## config.mk

```make
export PLATFORM = ihp-sg13g2
export DESIGN_NAME = win_scan_controller_flat
export DESIGN_NICKNAME = d
export VERILOG_FILES = /design/src/rtl/conn4_pkg.sv /design/src/rtl/win_scan_controller_if.sv /design/src/rtl/win_dir_mask.sv /design/src/rtl/win_scan_controller.sv /design/src/flat_wrapper.sv
export SDC_FILE = /design/constraint.sdc
export NUM_CORES = 1
export LEC_CHECK = 0
export ABC_AREA = 1
export ABC_CLOCK_PERIOD_IN_PS = 1200
export BUFFER_PORTS_ARGS = -buffer_cell sg13g2_buf_2
export CORE_UTILIZATION = 55
export CTS_CLUSTER_DIAMETER = 200
export DETAILED_ROUTE_END_ITERATION = 10
export PLACE_DENSITY_LB_ADDON = 0.05
export SYNTH_ARGS = -nofsm -noshare
export SYNTH_HDL_FRONTEND = slang
export SYNTH_SLANG_ARGS = --single-unit
```

## constraint.sdc

```tcl
create_clock -name clk -period 1.2 [get_ports clk]
set_input_delay 0 -clock clk [delete_from_list [all_inputs] [get_ports clk]]
set_output_delay 0 -clock clk [all_outputs]
set_load 0.05 [all_outputs]
```

## src/rtl/conn4_pkg.sv

```systemverilog
// conn4_pkg: direction codes, scan states and per-direction row/column offset tables
package conn4_pkg;
  localparam int ROWS_DEF = 6;
  localparam int COLS_DEF = 7;
  localparam int NDIR = 13;
  typedef enum logic [2:0] {S_IDLE, S_MASK, S_SELECT, S_START, S_WAIT, S_FIN} state_t;
  typedef enum logic [3:0] {
    DIR_NONE, DIR_DOWN,
    DIR_ROW_1, DIR_ROW_2, DIR_ROW_3, DIR_ROW_4,
    DIR_DRU_1, DIR_DRU_2, DIR_DRU_3, DIR_DRU_4,
    DIR_DLD_1, DIR_DLD_2, DIR_DLD_3, DIR_DLD_4
  } dir_t;
  typedef logic signed [4:0] off_t;
  // Index is direction code minus one
  localparam off_t RMIN [NDIR] = '{-5'sd3, 5'sd0, 5'sd0, 5'sd0, 5'sd0,
                                   -5'sd3, -5'sd2, -5'sd1, 5'sd0, -5'sd3, -5'sd2, -5'sd1, 5'sd0};
  localparam off_t RMAX [NDIR] = '{5'sd0, 5'sd0, 5'sd0, 5'sd0, 5'sd0,
                                   5'sd0, 5'sd1, 5'sd2, 5'sd3, 5'sd0, 5'sd1, 5'sd2, 5'sd3};
  localparam off_t CMIN [NDIR] = '{5'sd0, -5'sd3, -5'sd2, -5'sd1, 5'sd0,
                                   -5'sd3, -5'sd2, -5'sd1, 5'sd0, 5'sd0, -5'sd1, -5'sd2, -5'sd3};
  localparam off_t CMAX [NDIR] = '{5'sd0, 5'sd0, 5'sd1, 5'sd2, 5'sd3,
                                   5'sd0, 5'sd1, 5'sd2, 5'sd3, 5'sd3, 5'sd2, 5'sd1, 5'sd0};
endpackage

```

## src/rtl/win_scan_controller_if.sv

```systemverilog
// win_scan_controller_if: start/finish handshake between the scan controller and direction_checker
interface win_scan_controller_if;
  logic       chk_start;
  logic [2:0] chk_row;
  logic [2:0] chk_col;
  logic [3:0] chk_direction;
  logic       chk_finished;
  logic [1:0] chk_winner;
  modport master(output chk_start, chk_row, chk_col, chk_direction, input chk_finished, chk_winner);
  modport slave(input chk_start, chk_row, chk_col, chk_direction, output chk_finished, chk_winner);
endinterface

```

## src/rtl/win_dir_mask.sv

```systemverilog
// win_dir_mask: which of the 13 line directions through (row,col) stay fully on the board
module win_dir_mask
  import conn4_pkg::*;
#(
  parameter int ROWS = ROWS_DEF,
  parameter int COLS = COLS_DEF
) (
  input  logic [2:0]      row,
  input  logic [2:0]      col,
  output logic [NDIR-1:0] mask,
  output logic            in_range
);
  localparam off_t RL = off_t'(ROWS - 1);
  localparam off_t CL = off_t'(COLS - 1);
  off_t r, c;
  assign r = $signed({2'b00, row});
  assign c = $signed({2'b00, col});
  assign in_range = (r <= RL) && (c <= CL);
  for (genvar d = 0; d < NDIR; d++) begin : g_dir
    assign mask[d] = (r + RMIN[d] >= 5'sd0) && (r + RMAX[d] <= RL) &&
                     (c + CMIN[d] >= 5'sd0) && (c + CMAX[d] <= CL);
  end
endmodule

```

## src/rtl/win_scan_controller.sv

```systemverilog
// win_scan_controller: runs direction_checker over every on-board direction of a new piece,
// stopping at the first non-zero winner or on a checker timeout
module win_scan_controller
  import conn4_pkg::*;
#(
  parameter int ROWS    = ROWS_DEF,
  parameter int COLS    = COLS_DEF,
  parameter int TIMEOUT = 15
) (
  input  logic                   clk,
  input  logic                   rst_n,
  input  logic                   move_valid,
  input  logic [2:0]             move_row,
  input  logic [2:0]             move_col,
  output logic                   move_ready,
  win_scan_controller_if.master  chk,
  output logic                   busy,
  output logic                   done,
  output logic [1:0]             winner,
  output logic [3:0]             win_dir,
  output logic                   err
);
  localparam int TW = $clog2(TIMEOUT + 1);
  state_t state_q, state_d;
  logic [2:0] row_q, row_d, col_q, col_d;
  logic [3:0] dir_q, dir_d, win_dir_q, win_dir_d, sel;
  logic [NDIR-1:0] mask_q, mask_d, mask_c;
  logic [TW-1:0] timer_q, timer_d;
  logic [1:0] winner_q, winner_d;
  logic err_q, err_d, in_range, timeout, accept, fin_win, tmo;
  win_dir_mask #(.ROWS(ROWS), .COLS(COLS)) u_mask (
    .row(row_q), .col(col_q), .mask(mask_c), .in_range(in_range)
  );
  always_comb begin
    sel = DIR_NONE;
    for (int i = NDIR - 1; i >= 0; i--) if (mask_q[i]) sel = 4'(i + 1);
  end
  assign timeout = timer_q == TW'(TIMEOUT - 1);
  assign accept  = state_q == S_IDLE && move_valid;
  assign fin_win = state_q == S_WAIT && chk.chk_finished && chk.chk_winner != 2'b00;
  assign tmo     = state_q == S_WAIT && !chk.chk_finished && timeout;
  always_ff @(posedge clk or negedge rst_n)
    if (!rst_n) state_q <= S_IDLE;
    else state_q <= state_d;
  always_comb begin
    state_d = state_q;
    unique case (state_q)
      S_IDLE:   if (move_valid) state_d = S_MASK;
      S_MASK:   state_d = in_range ? S_SELECT : S_FIN;
      S_SELECT: state_d = mask_q == '0 ? S_FIN : S_START;
      S_START:  state_d = S_WAIT;
      S_WAIT:   if (chk.chk_finished) state_d = chk.chk_winner != 2'b00 ? S_FIN : S_SELECT;
                else if (timeout) state_d = S_FIN;
      S_FIN:    state_d = S_IDLE;
      default:  state_d = S_IDLE;
    endcase
  end
  always_comb begin
    move_ready        = state_q == S_IDLE;
    busy              = state_q != S_IDLE;
    done              = state_q == S_FIN;
    chk.chk_start     = state_q == S_START;
    chk.chk_direction = state_q == S_IDLE ? DIR_NONE : dir_q;
    chk.chk_row       = row_q;
    chk.chk_col       = col_q;
    winner            = winner_q;
    win_dir           = win_dir_q;
    err               = err_q;
  end
  // Picking a direction clears its bit by dropping the lowest set bit of the mask
  always_comb begin
    row_d     = accept ? move_row : row_q;
    col_d     = accept ? move_col : col_q;
    mask_d    = state_q == S_MASK ? (in_range ? mask_c : '0) :
                state_q == S_SELECT ? mask_q & (mask_q - NDIR'(1)) : mask_q;
    dir_d     = state_q == S_SELECT ? sel : dir_q;
    timer_d   = state_q == S_START ? '0 : state_q == S_WAIT ? timer_q + TW'(1) : timer_q;
    winner_d  = (accept || tmo) ? 2'b00 : fin_win ? chk.chk_winner : winner_q;
    win_dir_d = accept ? DIR_NONE : fin_win ? dir_q : win_dir_q;
    err_d     = accept ? 1'b0 : ((state_q == S_MASK && !in_range) || tmo) ? 1'b1 : err_q;
  end
  always_ff @(posedge clk or negedge rst_n)
    if (!rst_n) begin
      row_q     <= '0;
      col_q     <= '0;
      mask_q    <= '0;
      dir_q     <= '0;
      timer_q   <= '0;
      winner_q  <= '0;
      win_dir_q <= '0;
      err_q     <= 1'b0;
    end else begin
      row_q     <= row_d;
      col_q     <= col_d;
      mask_q    <= mask_d;
      dir_q     <= dir_d;
      timer_q   <= timer_d;
      winner_q  <= winner_d;
      win_dir_q <= win_dir_d;
      err_q     <= err_d;
    end
endmodule

```

## src/flat_wrapper.sv

```systemverilog
// flat-port wrapper written by rule: the top's interface ports become plain ports
module win_scan_controller_flat import conn4_pkg::*;
#(
  parameter int ROWS    = ROWS_DEF,
  parameter int COLS    = COLS_DEF,
  parameter int TIMEOUT = 15
)
  (clk, rst_n, move_valid, move_row, move_col, move_ready, busy, done, winner, win_dir, err, chk_chk_start, chk_chk_row, chk_chk_col, chk_chk_direction, chk_chk_finished, chk_chk_winner);
  win_scan_controller_if chk_i ();
  input  logic clk;
  input  logic rst_n;
  input  logic move_valid;
  input  logic [2:0] move_row;
  input  logic [2:0] move_col;
  output logic move_ready;
  output logic busy;
  output logic done;
  output logic [1:0] winner;
  output logic [3:0] win_dir;
  output logic err;
  output wire logic [$bits(chk_i.chk_start)-1:0] chk_chk_start;
  output wire logic [$bits(chk_i.chk_row)-1:0] chk_chk_row;
  output wire logic [$bits(chk_i.chk_col)-1:0] chk_chk_col;
  output wire logic [$bits(chk_i.chk_direction)-1:0] chk_chk_direction;
  input wire logic [$bits(chk_i.chk_finished)-1:0] chk_chk_finished;
  input wire logic [$bits(chk_i.chk_winner)-1:0] chk_chk_winner;
  assign chk_chk_start = chk_i.chk_start;
  assign chk_chk_row = chk_i.chk_row;
  assign chk_chk_col = chk_i.chk_col;
  assign chk_chk_direction = chk_i.chk_direction;
  assign chk_i.chk_finished = chk_chk_finished;
  assign chk_i.chk_winner = chk_chk_winner;
  win_scan_controller #(.ROWS(ROWS), .COLS(COLS), .TIMEOUT(TIMEOUT)) u_core (.clk(clk), .rst_n(rst_n), .move_valid(move_valid), .move_row(move_row), .move_col(move_col), .move_ready(move_ready), .chk(chk_i), .busy(busy), .done(done), .winner(winner), .win_dir(win_dir), .err(err));
endmodule
```

==> reports/metrics.cfg, run 1 <==
[outcome]
status=completed

[synth]
synthSimpleGateAreaFrac=0.240
yosysWarnings=1
netlist_instances=245
synth_compound_area_frac=0.133
ys_seq_area_frac=0.517
synthXorXnorAreaFrac=0.00827
ys_seq_elements=37
synth_fp_nets=257
synth.cell_area_mm2=0.00351
syn_area_per_cell_um2=14.3
muxShareOfSynthArea=0.0103
synth.distinct_cells=26
synth_comb_area_leader=simple AND/OR/NAND/NOR gates

[power]
pwr-share-clk=0.108
p_seq_frac=0.488
irDropWorstVdd_uv=18000
p_comb_frac=0.404
p_leak_nw=134
switching_share=0.371
p_int_w=0.00328
power_density_mw_per_mm2=1240
p_sw_w=0.00193
finalPower_w=0.00521

[sta]
setup_violations=0
max_slew_margin=0.911
rsz0062_at_grt=no
fin_tns_setup_ns=0
drv_fanout=0
final_max_slew_viol_count=0
timing.fmax_mhz=923
skew_ns=0.00596
hold_violations=0
fin_crit_ns=1.08
period_share=0.903
tightestPinTransition_ns=0.223

[global_routing]
grt_pass1_vias=1798
overflow=0
antenna_found_initial=0
grt_start_max_net_pins=9
grt_pass1_wl_mm=10.5
track_usage=0.0738

[clock_tree]
cts_sinks=37
htreeDepth=3
insertion_delay_ns=0.23
clk_pin_slew_worst_paths_ns=0.04
cts_tree=done
cts_root_buffer=buf_4
cts_made_buffers=9
clockBufferDepth=2

[worst_setup_path]
start_kind=flop
end_kind=flop
cpPeakStageDelay_ns=0.22
crit_arrival_ns=1.19
path_cells=nor2_1 -> inv_1 -> nor2_2 -> inv_2 -> nor3_1 -> nand2_1 -> o21ai_1 -> o21ai_1
cp.required_ns=1.31
slowest_stage=dfrbpq_1
crit_path_frequent_cell=o21ai_1
crit_type=reg2reg
cp_max_fo=6
path_buf_inv=2
rrSetupSlack_ns=0.12
path_delay_family=simple AND/OR/NAND/NOR gates

[floorplan]
tap_cells=0
die_h_um=115
ios=33
core_mm2=0.00599
rows=20
initial_core_util=0.586
design.die.area_mm2=0.0132
die_w_um=115

[worst_hold_path]
min_path_type=reg2reg

[place]
io_buffers=32
dpl.hpwl_mm=4.91
gp_congestion=0.473

[final_layout]
syn2layout_area_growth_pct=20.1
antenna_cells=0
fillCellCount=299
fin_nets=324
layout-drive-gt1-share=0.188
final_util=0.704

[routing]
wire_per_inst_um=20.3
drt_iter0_drc=92
num_vias=1745
via_per_inst=5.58
drc_errors=0
ant_nets=0
drt-total-wl_mm=6.35
first_pass_iters=4

[run]
maxCapViolations=0

[layer usage]
layer / vias up / wire (µm) / track usage
Metal3: 35 / 2720 / 0.113
Metal4: 0 / 148 / 0
Metal5: - / 0 / 0
Metal1: 943 / - / -
Metal2: 767 / 3480 / 0.192
[stage by stage]
step	hold WS [ns]	worst slack [ns]	area, µm²	cells
floorplan	0.0970	0.0504	3520	245
global placement	0.175	0.110	3870	288
detailed placement	0.180	0.101	3870	288
CTS	0.00405	0.0921	4180	310
global route	0.305	0.00268	4210	313
finish	0.287	0.116	4210	313
[worst reg2reg max path, stage by stage, from the launching register on]
cell and delay (ns):
dfrbpq_1 0.22, nor2_1 0.07, inv_1 0.08, nor2_2 0.07, inv_2 0.06, nor3_1 0.18
nand2_1 0.11, o21ai_1 0.11, o21ai_1 0.07
[power groups by stage]
stage / Sequential, W / Combinational (W) / Clock, W
finish: 0.00254 / 0.00211 / 0.000561
global route: 0.00259 / 0.00235 / 0.000623
CTS: 0.00255 / 0.00210 / 0.000572
detailed placement: 0.00257 / 0.00208 / 0
global placement: 0.00256 / 0.00206 / 0
floorplan: 0.00280 / 0.00127 / 0
[kinds of logic after synthesis]
logic type      count (synthesis)
simple gates                  103
buf+inv                        52
compound gates                 49
flops                          37
xor+xnor                        2
mux                             2
[final timing paths]
| path | from | end | cells past startpoint |
|---|---|---|---|
| setup / recovery | u_core.state_q[0] | u_core.mask_q[10] | 8 |
| hold / removal | u_core.win_dir[3] | u_core.win_dir[3] | 2 |
| setup reg to reg | u_core.state_q[0] | u_core.mask_q[10] | 8 |
| hold reg to reg | u_core.win_dir[3] | u_core.win_dir[3] | 2 |
| max in group asynchronous | rst_n | u_core.timer_q[2] | 4 |
| min in group asynchronous | rst_n | u_core.mask_q[4] | 2 |
[repair_timing]
action,CTS,global route
setup buffers,0,2
endpoints found under the setup margin,0,2
resized for setup,0,1
hold buffers,10,1
endpoints found under the hold margin,9,3
[cells in the mapped netlist]
master,number,area (µm²)
inv_4,2,21.8
xnor2_1,1,14.5
nor2_2,5,54.4
nand4_1,1,10.9
nand3b_1,2,25.4
nand2_1,44,319
nor2_1,26,189
dfrbpq_1,37,1810
nor4_1,1,10.9
buf_2,1,9.07
buf_8,1,23.6
inv_2,4,29.0
a21o_1,3,38.1
inv_1,44,240
mux2_1,2,36.3
a221oi_1,1,14.5
nor2b_1,1,9.07
nor3_2,2,32.7
a21oi_1,11,99.8
nand2b_1,1,9.07
a21oi_2,1,14.5
and2_1,1,9.07
o21ai_1,33,299
nand3_1,10,90.7
nor3_1,9,81.6
xor2_1,1,14.5
[area by class of cell]
| class | instances | area, µm² | share of cell area |
|---|---|---|---|
| flip-flops and latches | 37 | 1810 | 0.430 |
| repair buffers | 58 | 584 | 0.139 |
| clock inverters | 3 | 16.3 | 0.00387 |
| multi-input cells | 156 | 1380 | 0.328 |
| clock buffers | 9 | 131 | 0.0310 |
| inverters | 50 | 290 | 0.0689 |
[flip-flops by register name, indices dropped and copies added (netlist names)]
| name | cells |
|---|---|
| u_core.chk.chk_col | 3 |
| u_core.chk.chk_row | 3 |
| u_core.dir_q | 4 |
| u_core.err | 1 |
| u_core.mask_q | 13 |
| u_core.state_q | 3 |
| u_core.timer_q | 4 |
| u_core.win_dir | 4 |
| u_core.winner | 2 |
[cell usage in the layout, fill, tap and decap left out]
master	netlist	routed
nand2b_1	1	1
inv_2	4	4
dlygate4sd3_1	0	11
nor3_2	2	3
nand4_1	1	1
buf_2	1	35
nor4_1	1	1
nand3b_1	2	2
nor3_1	9	8
mux2_1	2	2
xnor2_1	1	1
buf_4	0	9
nor2_1	26	26
a221oi_1	1	1
xor2_1	1	1
dfrbpq_1	37	37
a21oi_2	1	1
a21oi_1	11	11
nor2b_1	1	1
and2_1	1	1
inv_4	2	2
inv_1	44	47
nand2_1	44	44
a21o_1	3	3
nor2_2	5	5
buf_1	0	12
o21ai_1	33	33
nand3_1	10	10
(Power assumes the default switching activity.)
==> run 2: changes to the inputs <==
MAX_ROUTING_LAYER = Metal4   (was default)
SYNTH_HIERARCHICAL = 1   (was default)
==> reports/metrics.cfg, run 2 <==
[outcome]
status=completed

[routing]
drt_iter0_drc=80
drc_errors=0
wire_per_inst_um=19.9
drt-total-wl_mm=6.46
routed-wl-metal4_um=63
wl_metal2_mm=3.54
via_per_inst=5.35
ant_nets=0
wl_metal3_mm=2.86
num_vias=1735
first_pass_iters=4

[final_layout]
fin_nets=335
syn2layout_area_growth_pct=19.9
layout-drive-gt1-share=0.219
final_util=0.680
stdcell_area_mm2=0.00438
final_common_cell=inv_1
antenna_cells=0
final_cell_mix=inv_1, nand2_1, dfrbpq_1, buf_2, o21ai_1
largest_reg_flops=13
regMostFlops=u_core/mask_q

[clock_tree]
cts_root_buffer=buf_4
clockBufferDepth=2
clk_pin_slew_worst_paths_ns=0.04
cts_made_buffers=9
cts_tree=done
cts_sinks=37
htreeDepth=3
insertion_delay_ns=0.22

[synth]
netlist_instances=252
ys_seq_elements=37
yosysWarnings=5
synth_area_leader_cell=dfrbpq_1
synthTopCellsByArea=dfrbpq_1, nand2_1, inv_1
syn_area_per_cell_um2=14.5
ys_seq_area_frac=0.497
synth_fp_nets=264
synth.distinct_cells=28
synth_top_cell_area_share=0.497
yosys-top-cells-count=inv_1, dfrbpq_1, nand2_1
synth.cell_area_mm2=0.00365
dominantRegCellSynth=dfrbpq_1
yosysMostFrequentCell=inv_1

[power]
p_leak_nw=151
power_density_mw_per_mm2=1280
irDropWorstVdd_uv=7550

[global_routing]
track_usage=0.0967
grt_start_max_net_pins=9
antenna_found_initial=0
overflow=0
grt_pass1_vias=1823
grt_pass1_wl_mm=10.5

[worst_setup_path]
start_kind=flop
r2r-end=u_core/mask_q[11]
crit_path_frequent_cell=buf_1
rrSetupSlack_ns=0.11
reg2reg_depth=6
path_cells=nor3_1 -> inv_1 -> buf_1 -> buf_1 -> nand2_1 -> o21ai_1
crit_type=reg2reg
crit_arrival_ns=1.19
startpoint=u_core/state_q[1]
cp.required_ns=1.30
cpPeakStageDelay_ns=0.28
cp_max_fo=8
reg2reg_from=u_core/state_q[1]
slowest_stage=nor3_1
end_kind=flop

[floorplan]
initial_core_util=0.567
design.die.area_mm2=0.0136
core_mm2=0.00644
tap_cells=0
rows=21
die_w_um=116
ios=33
die_h_um=116

[sta]
fin_tns_setup_ns=0
drv_fanout=0
period_share=0.909
max_slew_margin=0.884
tightestPinTransition_ns=0.290
skew_ns=0.00598
hold_slack_ns=0.0206
rsz0062_at_grt=no
setup_violations=0
fin_crit_ns=1.09
hold_violations=0
final_max_slew_viol_count=0
timing.fmax_mhz=916

[place]
io_buffers=32
gp_congestion=0.586
dpl-instance-area_mm2=0.00408
dpl.hpwl_mm=5.03

[run]
maxCapViolations=0

[worst_hold_path]
min_path_type=in2async

==> run 2: cell count changes after synthesis, sizes merged, moves of 3 or more <==
cell    change
nor3        +4
o21ai       -8
nand3       -3
nand2b      +5
a21o        +4
mux2        +4
==> run 2: where the power goes <==
group	switching [W]	internal [W]	total, W
Clock	0.000283	0.000282	0.000566
Combinational	0.00157	0.000860	0.00243
Sequential	0.000238	0.00236	0.00260
==> run 2: kinds of logic after synthesis <==
family / after synthesis / synth area share
compound gates: 47 / 0.127
xor+xnor: 1 / 0.00398
buf+inv: 51 / 0.0840
flops: 37 / 0.497
mux: 6 / 0.0328
simple gates: 110 / 0.256
==> run 2: repair_timing <==
| item | 4_1_cts | 5_1_grt |
|---|---|---|
| hold buffers | 9 | 0 |
| setup buffers | 0 | 0 |
| hold endpoints to repair | 9 | 0 |
| gates resized for setup | 0 | 0 |
==> run 2: worst max-delay path, delay by kind of cell (launching register included) <==
| kind | cells | cell delay (ns) |
|---|---|---|
| buffers and inverters | 3 | 0.35 |
| flip-flops | 1 | 0.24 |
| AND/OR/NAND/NOR | 2 | 0.32 |
| AO/OA/AOI/OAI | 1 | 0.06 |
==> run 2: worst max path at each step <==
stage	depth (start not counted)	endpoint
finish	6	u_core/mask_q[11]
global route	6	u_core/mask_q[0]
floorplan	5	u_core/state_q[2]
detailed placement	6	u_core/mask_q[0]
global placement	6	u_core/mask_q[11]
CTS	6	u_core/mask_q[12]
==> run 2: cell type report <==
type	instances	area (µm²)
Timing Repair Buffer	61	584
Inverter	50	299
Sequential cell	37	1810
Clock buffer	9	131
Clock inverter	3	16.3
Multi-Input combinational cell	164	1530
Fill cell	343	2060
==> run 2: routing by layer <==
| layer | part of all wire | track usage |
|---|---|---|
| Metal3 | 0.44 | 0.112 |
| Metal2 | 0.55 | 0.172 |
| Metal5 | 0 | - |
| Metal4 | 0.0098 | 0 |
==> run 2: stage by stage <==
stage	power (W)	setup WS, ns	instances
2_1_floorplan	0.00437	-0.0424	252
3_3_place_gp	0.00501	0.140	303
3_5_place_dp	0.00504	0.122	303
4_1_cts	0.00562	0.111	324
5_1_grt	0.00597	0.00664	324
6_report	0.00560	0.109	324
==> run 3: changes to the inputs <==
--- a/config.mk
+++ b/config.mk
@@ -15,2 +15,3 @@
 export PLACE_DENSITY_LB_ADDON = 0.05
+export RECOVER_POWER = 100
 export SYNTH_ARGS = -nofsm -noshare
--- a/constraint.sdc
+++ b/constraint.sdc
@@ -3,2 +3,2 @@
 set_output_delay 0 -clock clk [all_outputs]
-set_load 0.05 [all_outputs]
+set_load 0.1 [all_outputs]
==> reports/metrics.cfg, run 3 (same netlist as run 2, synthesis figures left out) <==
[worst_hold_path]
hold_end=u_core/state_q[0]
min_path_type=in2reg
hold_depth=5
hold_start=chk_chk_finished

[final_layout]
largest_reg_flops=13
stdcell_area_mm2=0.00434
layout-drive-gt1-share=0.170
regMostFlops=u_core/mask_q
final_common_cell=inv_1
antenna_cells=0
syn2layout_area_growth_pct=19.0
fin_nets=330
final_cell_mix=inv_1, nand2_1, buf_1, dfrbpq_1, o21ai_1
final_util=0.675
stdcell_count=323

[clock_tree]
clk_pin_slew_worst_paths_ns=0.04
cts_sinks=37
cts_made_buffers=9
insertion_delay_ns=0.23
cts_root_buffer=buf_4
clockBufferDepth=2
htreeDepth=3
cts_tree=done

[worst_setup_path]
reg2reg_from=u_core/state_q[0]
path_depth=7
path_cells=inv_1 -> nor3_1 -> inv_1 -> buf_1 -> buf_1 -> nand3_1 -> o21ai_1
reg2reg_depth=7
crit_type=reg2reg
rrSetupSlack_ns=0.09
cpPeakStageDelay_ns=0.22
slowest_stage=dfrbpq_1
cp_max_fo=8
start_kind=flop
r2r-end=u_core/mask_q[8]
crit_arrival_ns=1.22
path_delay_family=buffers and inverters
path_buf_inv=4
end_kind=flop
cp.required_ns=1.31

[place]
dpl.hpwl_mm=5.17
io_buffers=32
gp_congestion=0.597
placed_cells=297
dpl-instance-area_mm2=0.00405

[power]
finalPower_w=0.00613
p_leak_nw=152
irDropWorstVdd_uv=18900
power_density_mw_per_mm2=1410

[routing]
first_pass_iters=4
num_vias=1822
drt-total-wl_mm=6.52
via_per_inst=5.64
ant_nets=0
drc_errors=0
wl_metal2_mm=3.51
routed-wl-metal4_um=122
wire_per_inst_um=20.2
wl_metal3_mm=2.88
drt_iter0_drc=74

[floorplan]
die_h_um=116
core_mm2=0.00644
initial_core_util=0.567
die_w_um=116
tap_cells=0
rows=21
design.die.area_mm2=0.0136
ios=33

[sta]
fin_crit_ns=1.11
rsz0062_at_grt=no
skew_ns=0.00517
final_max_slew_viol_count=0
tightestPinTransition_ns=0.430
period_share=0.922
hold_slack_ns=0.0718
setup_violations=0
max_slew_margin=0.829
timing.fmax_mhz=904
drv_fanout=0
hold_violations=0

[global_routing]
antenna_found_initial=0
track_usage=0.0983
overflow=0
grt_pass1_vias=1916
grt_start_max_net_pins=9
grt_pass1_wl_mm=10.8

[run]
maxCapViolations=0

[outcome]
status=completed

-- run 3: cell types whose count changed in the layout (fill, tap and decap cells not counted), sizes merged --
cell and delta:
buf -1
-- run 3: cell type report --
| type | instances | area (µm²) |
|---|---|---|
| Timing Repair Buffer | 56 | 515 |
| Clock inverter | 3 | 16.3 |
| Sequential cell | 37 | 1820 |
| Clock buffer | 13 | 160 |
| Multi-Input combinational cell | 164 | 1530 |
| Inverter | 50 | 299 |
| Fill cell | 343 | 2100 |
-- run 3: tightest hold or removal path, stage by stage --
cell and delay (ns):
buf_2 0.05, inv_1 0.04, nand2_1 0.05, nor2_1 0.04, a221oi_1 0.05
-- run 3: layer usage --
metal	vias up	GRT usage	share of wire
Metal1	976	-	-
Metal2	812	0.181	0.54
Metal3	34	0.110	0.44
Metal4	0	0	0.019
Metal5	-	-	0
-- run 3: worst max-delay path by stage --
| stage | startpoint | to | slack (ns) |
|---|---|---|---|
| finish | u_core/state_q[0] | u_core/mask_q[8] | 0.09 |
| global route | u_core/mask_q[2] | u_core/mask_q[10] | 0.005 |
| CTS | u_core/mask_q[2] | u_core/mask_q[10] | 0.08 |
| detailed placement | u_core/mask_q[2] | u_core/mask_q[10] | 0.1 |
| global placement | u_core/mask_q[2] | u_core/mask_q[10] | 0.13 |
| floorplan | u_core/state_q[0] | u_core/winner[0] | -0.34 |
-- run 3: power by group --
group	total [W]	internal [W]	switching, W
clock	0.000623	0.000320	0.000303
combinational	0.00287	0.000796	0.00208
sequential	0.00263	0.00237	0.000264
-- run 3: metrics by stage --
step	setup WS (ns)	TNS, ns
floorplan	-0.343	-4.06
global placement	0.134	0
detailed placement	0.0978	0
CTS	0.0849	0
global route	0.00472	0
finish	0.0935	0
-- run 3: timing repair --
action | in CTS | in global routing
resized for setup | 0 | 0
endpoints found under the setup margin | 0 | 1
hold endpoints to repair | 9 | 0
hold buffers | 9 | 0
setup buffers | 0 | 1
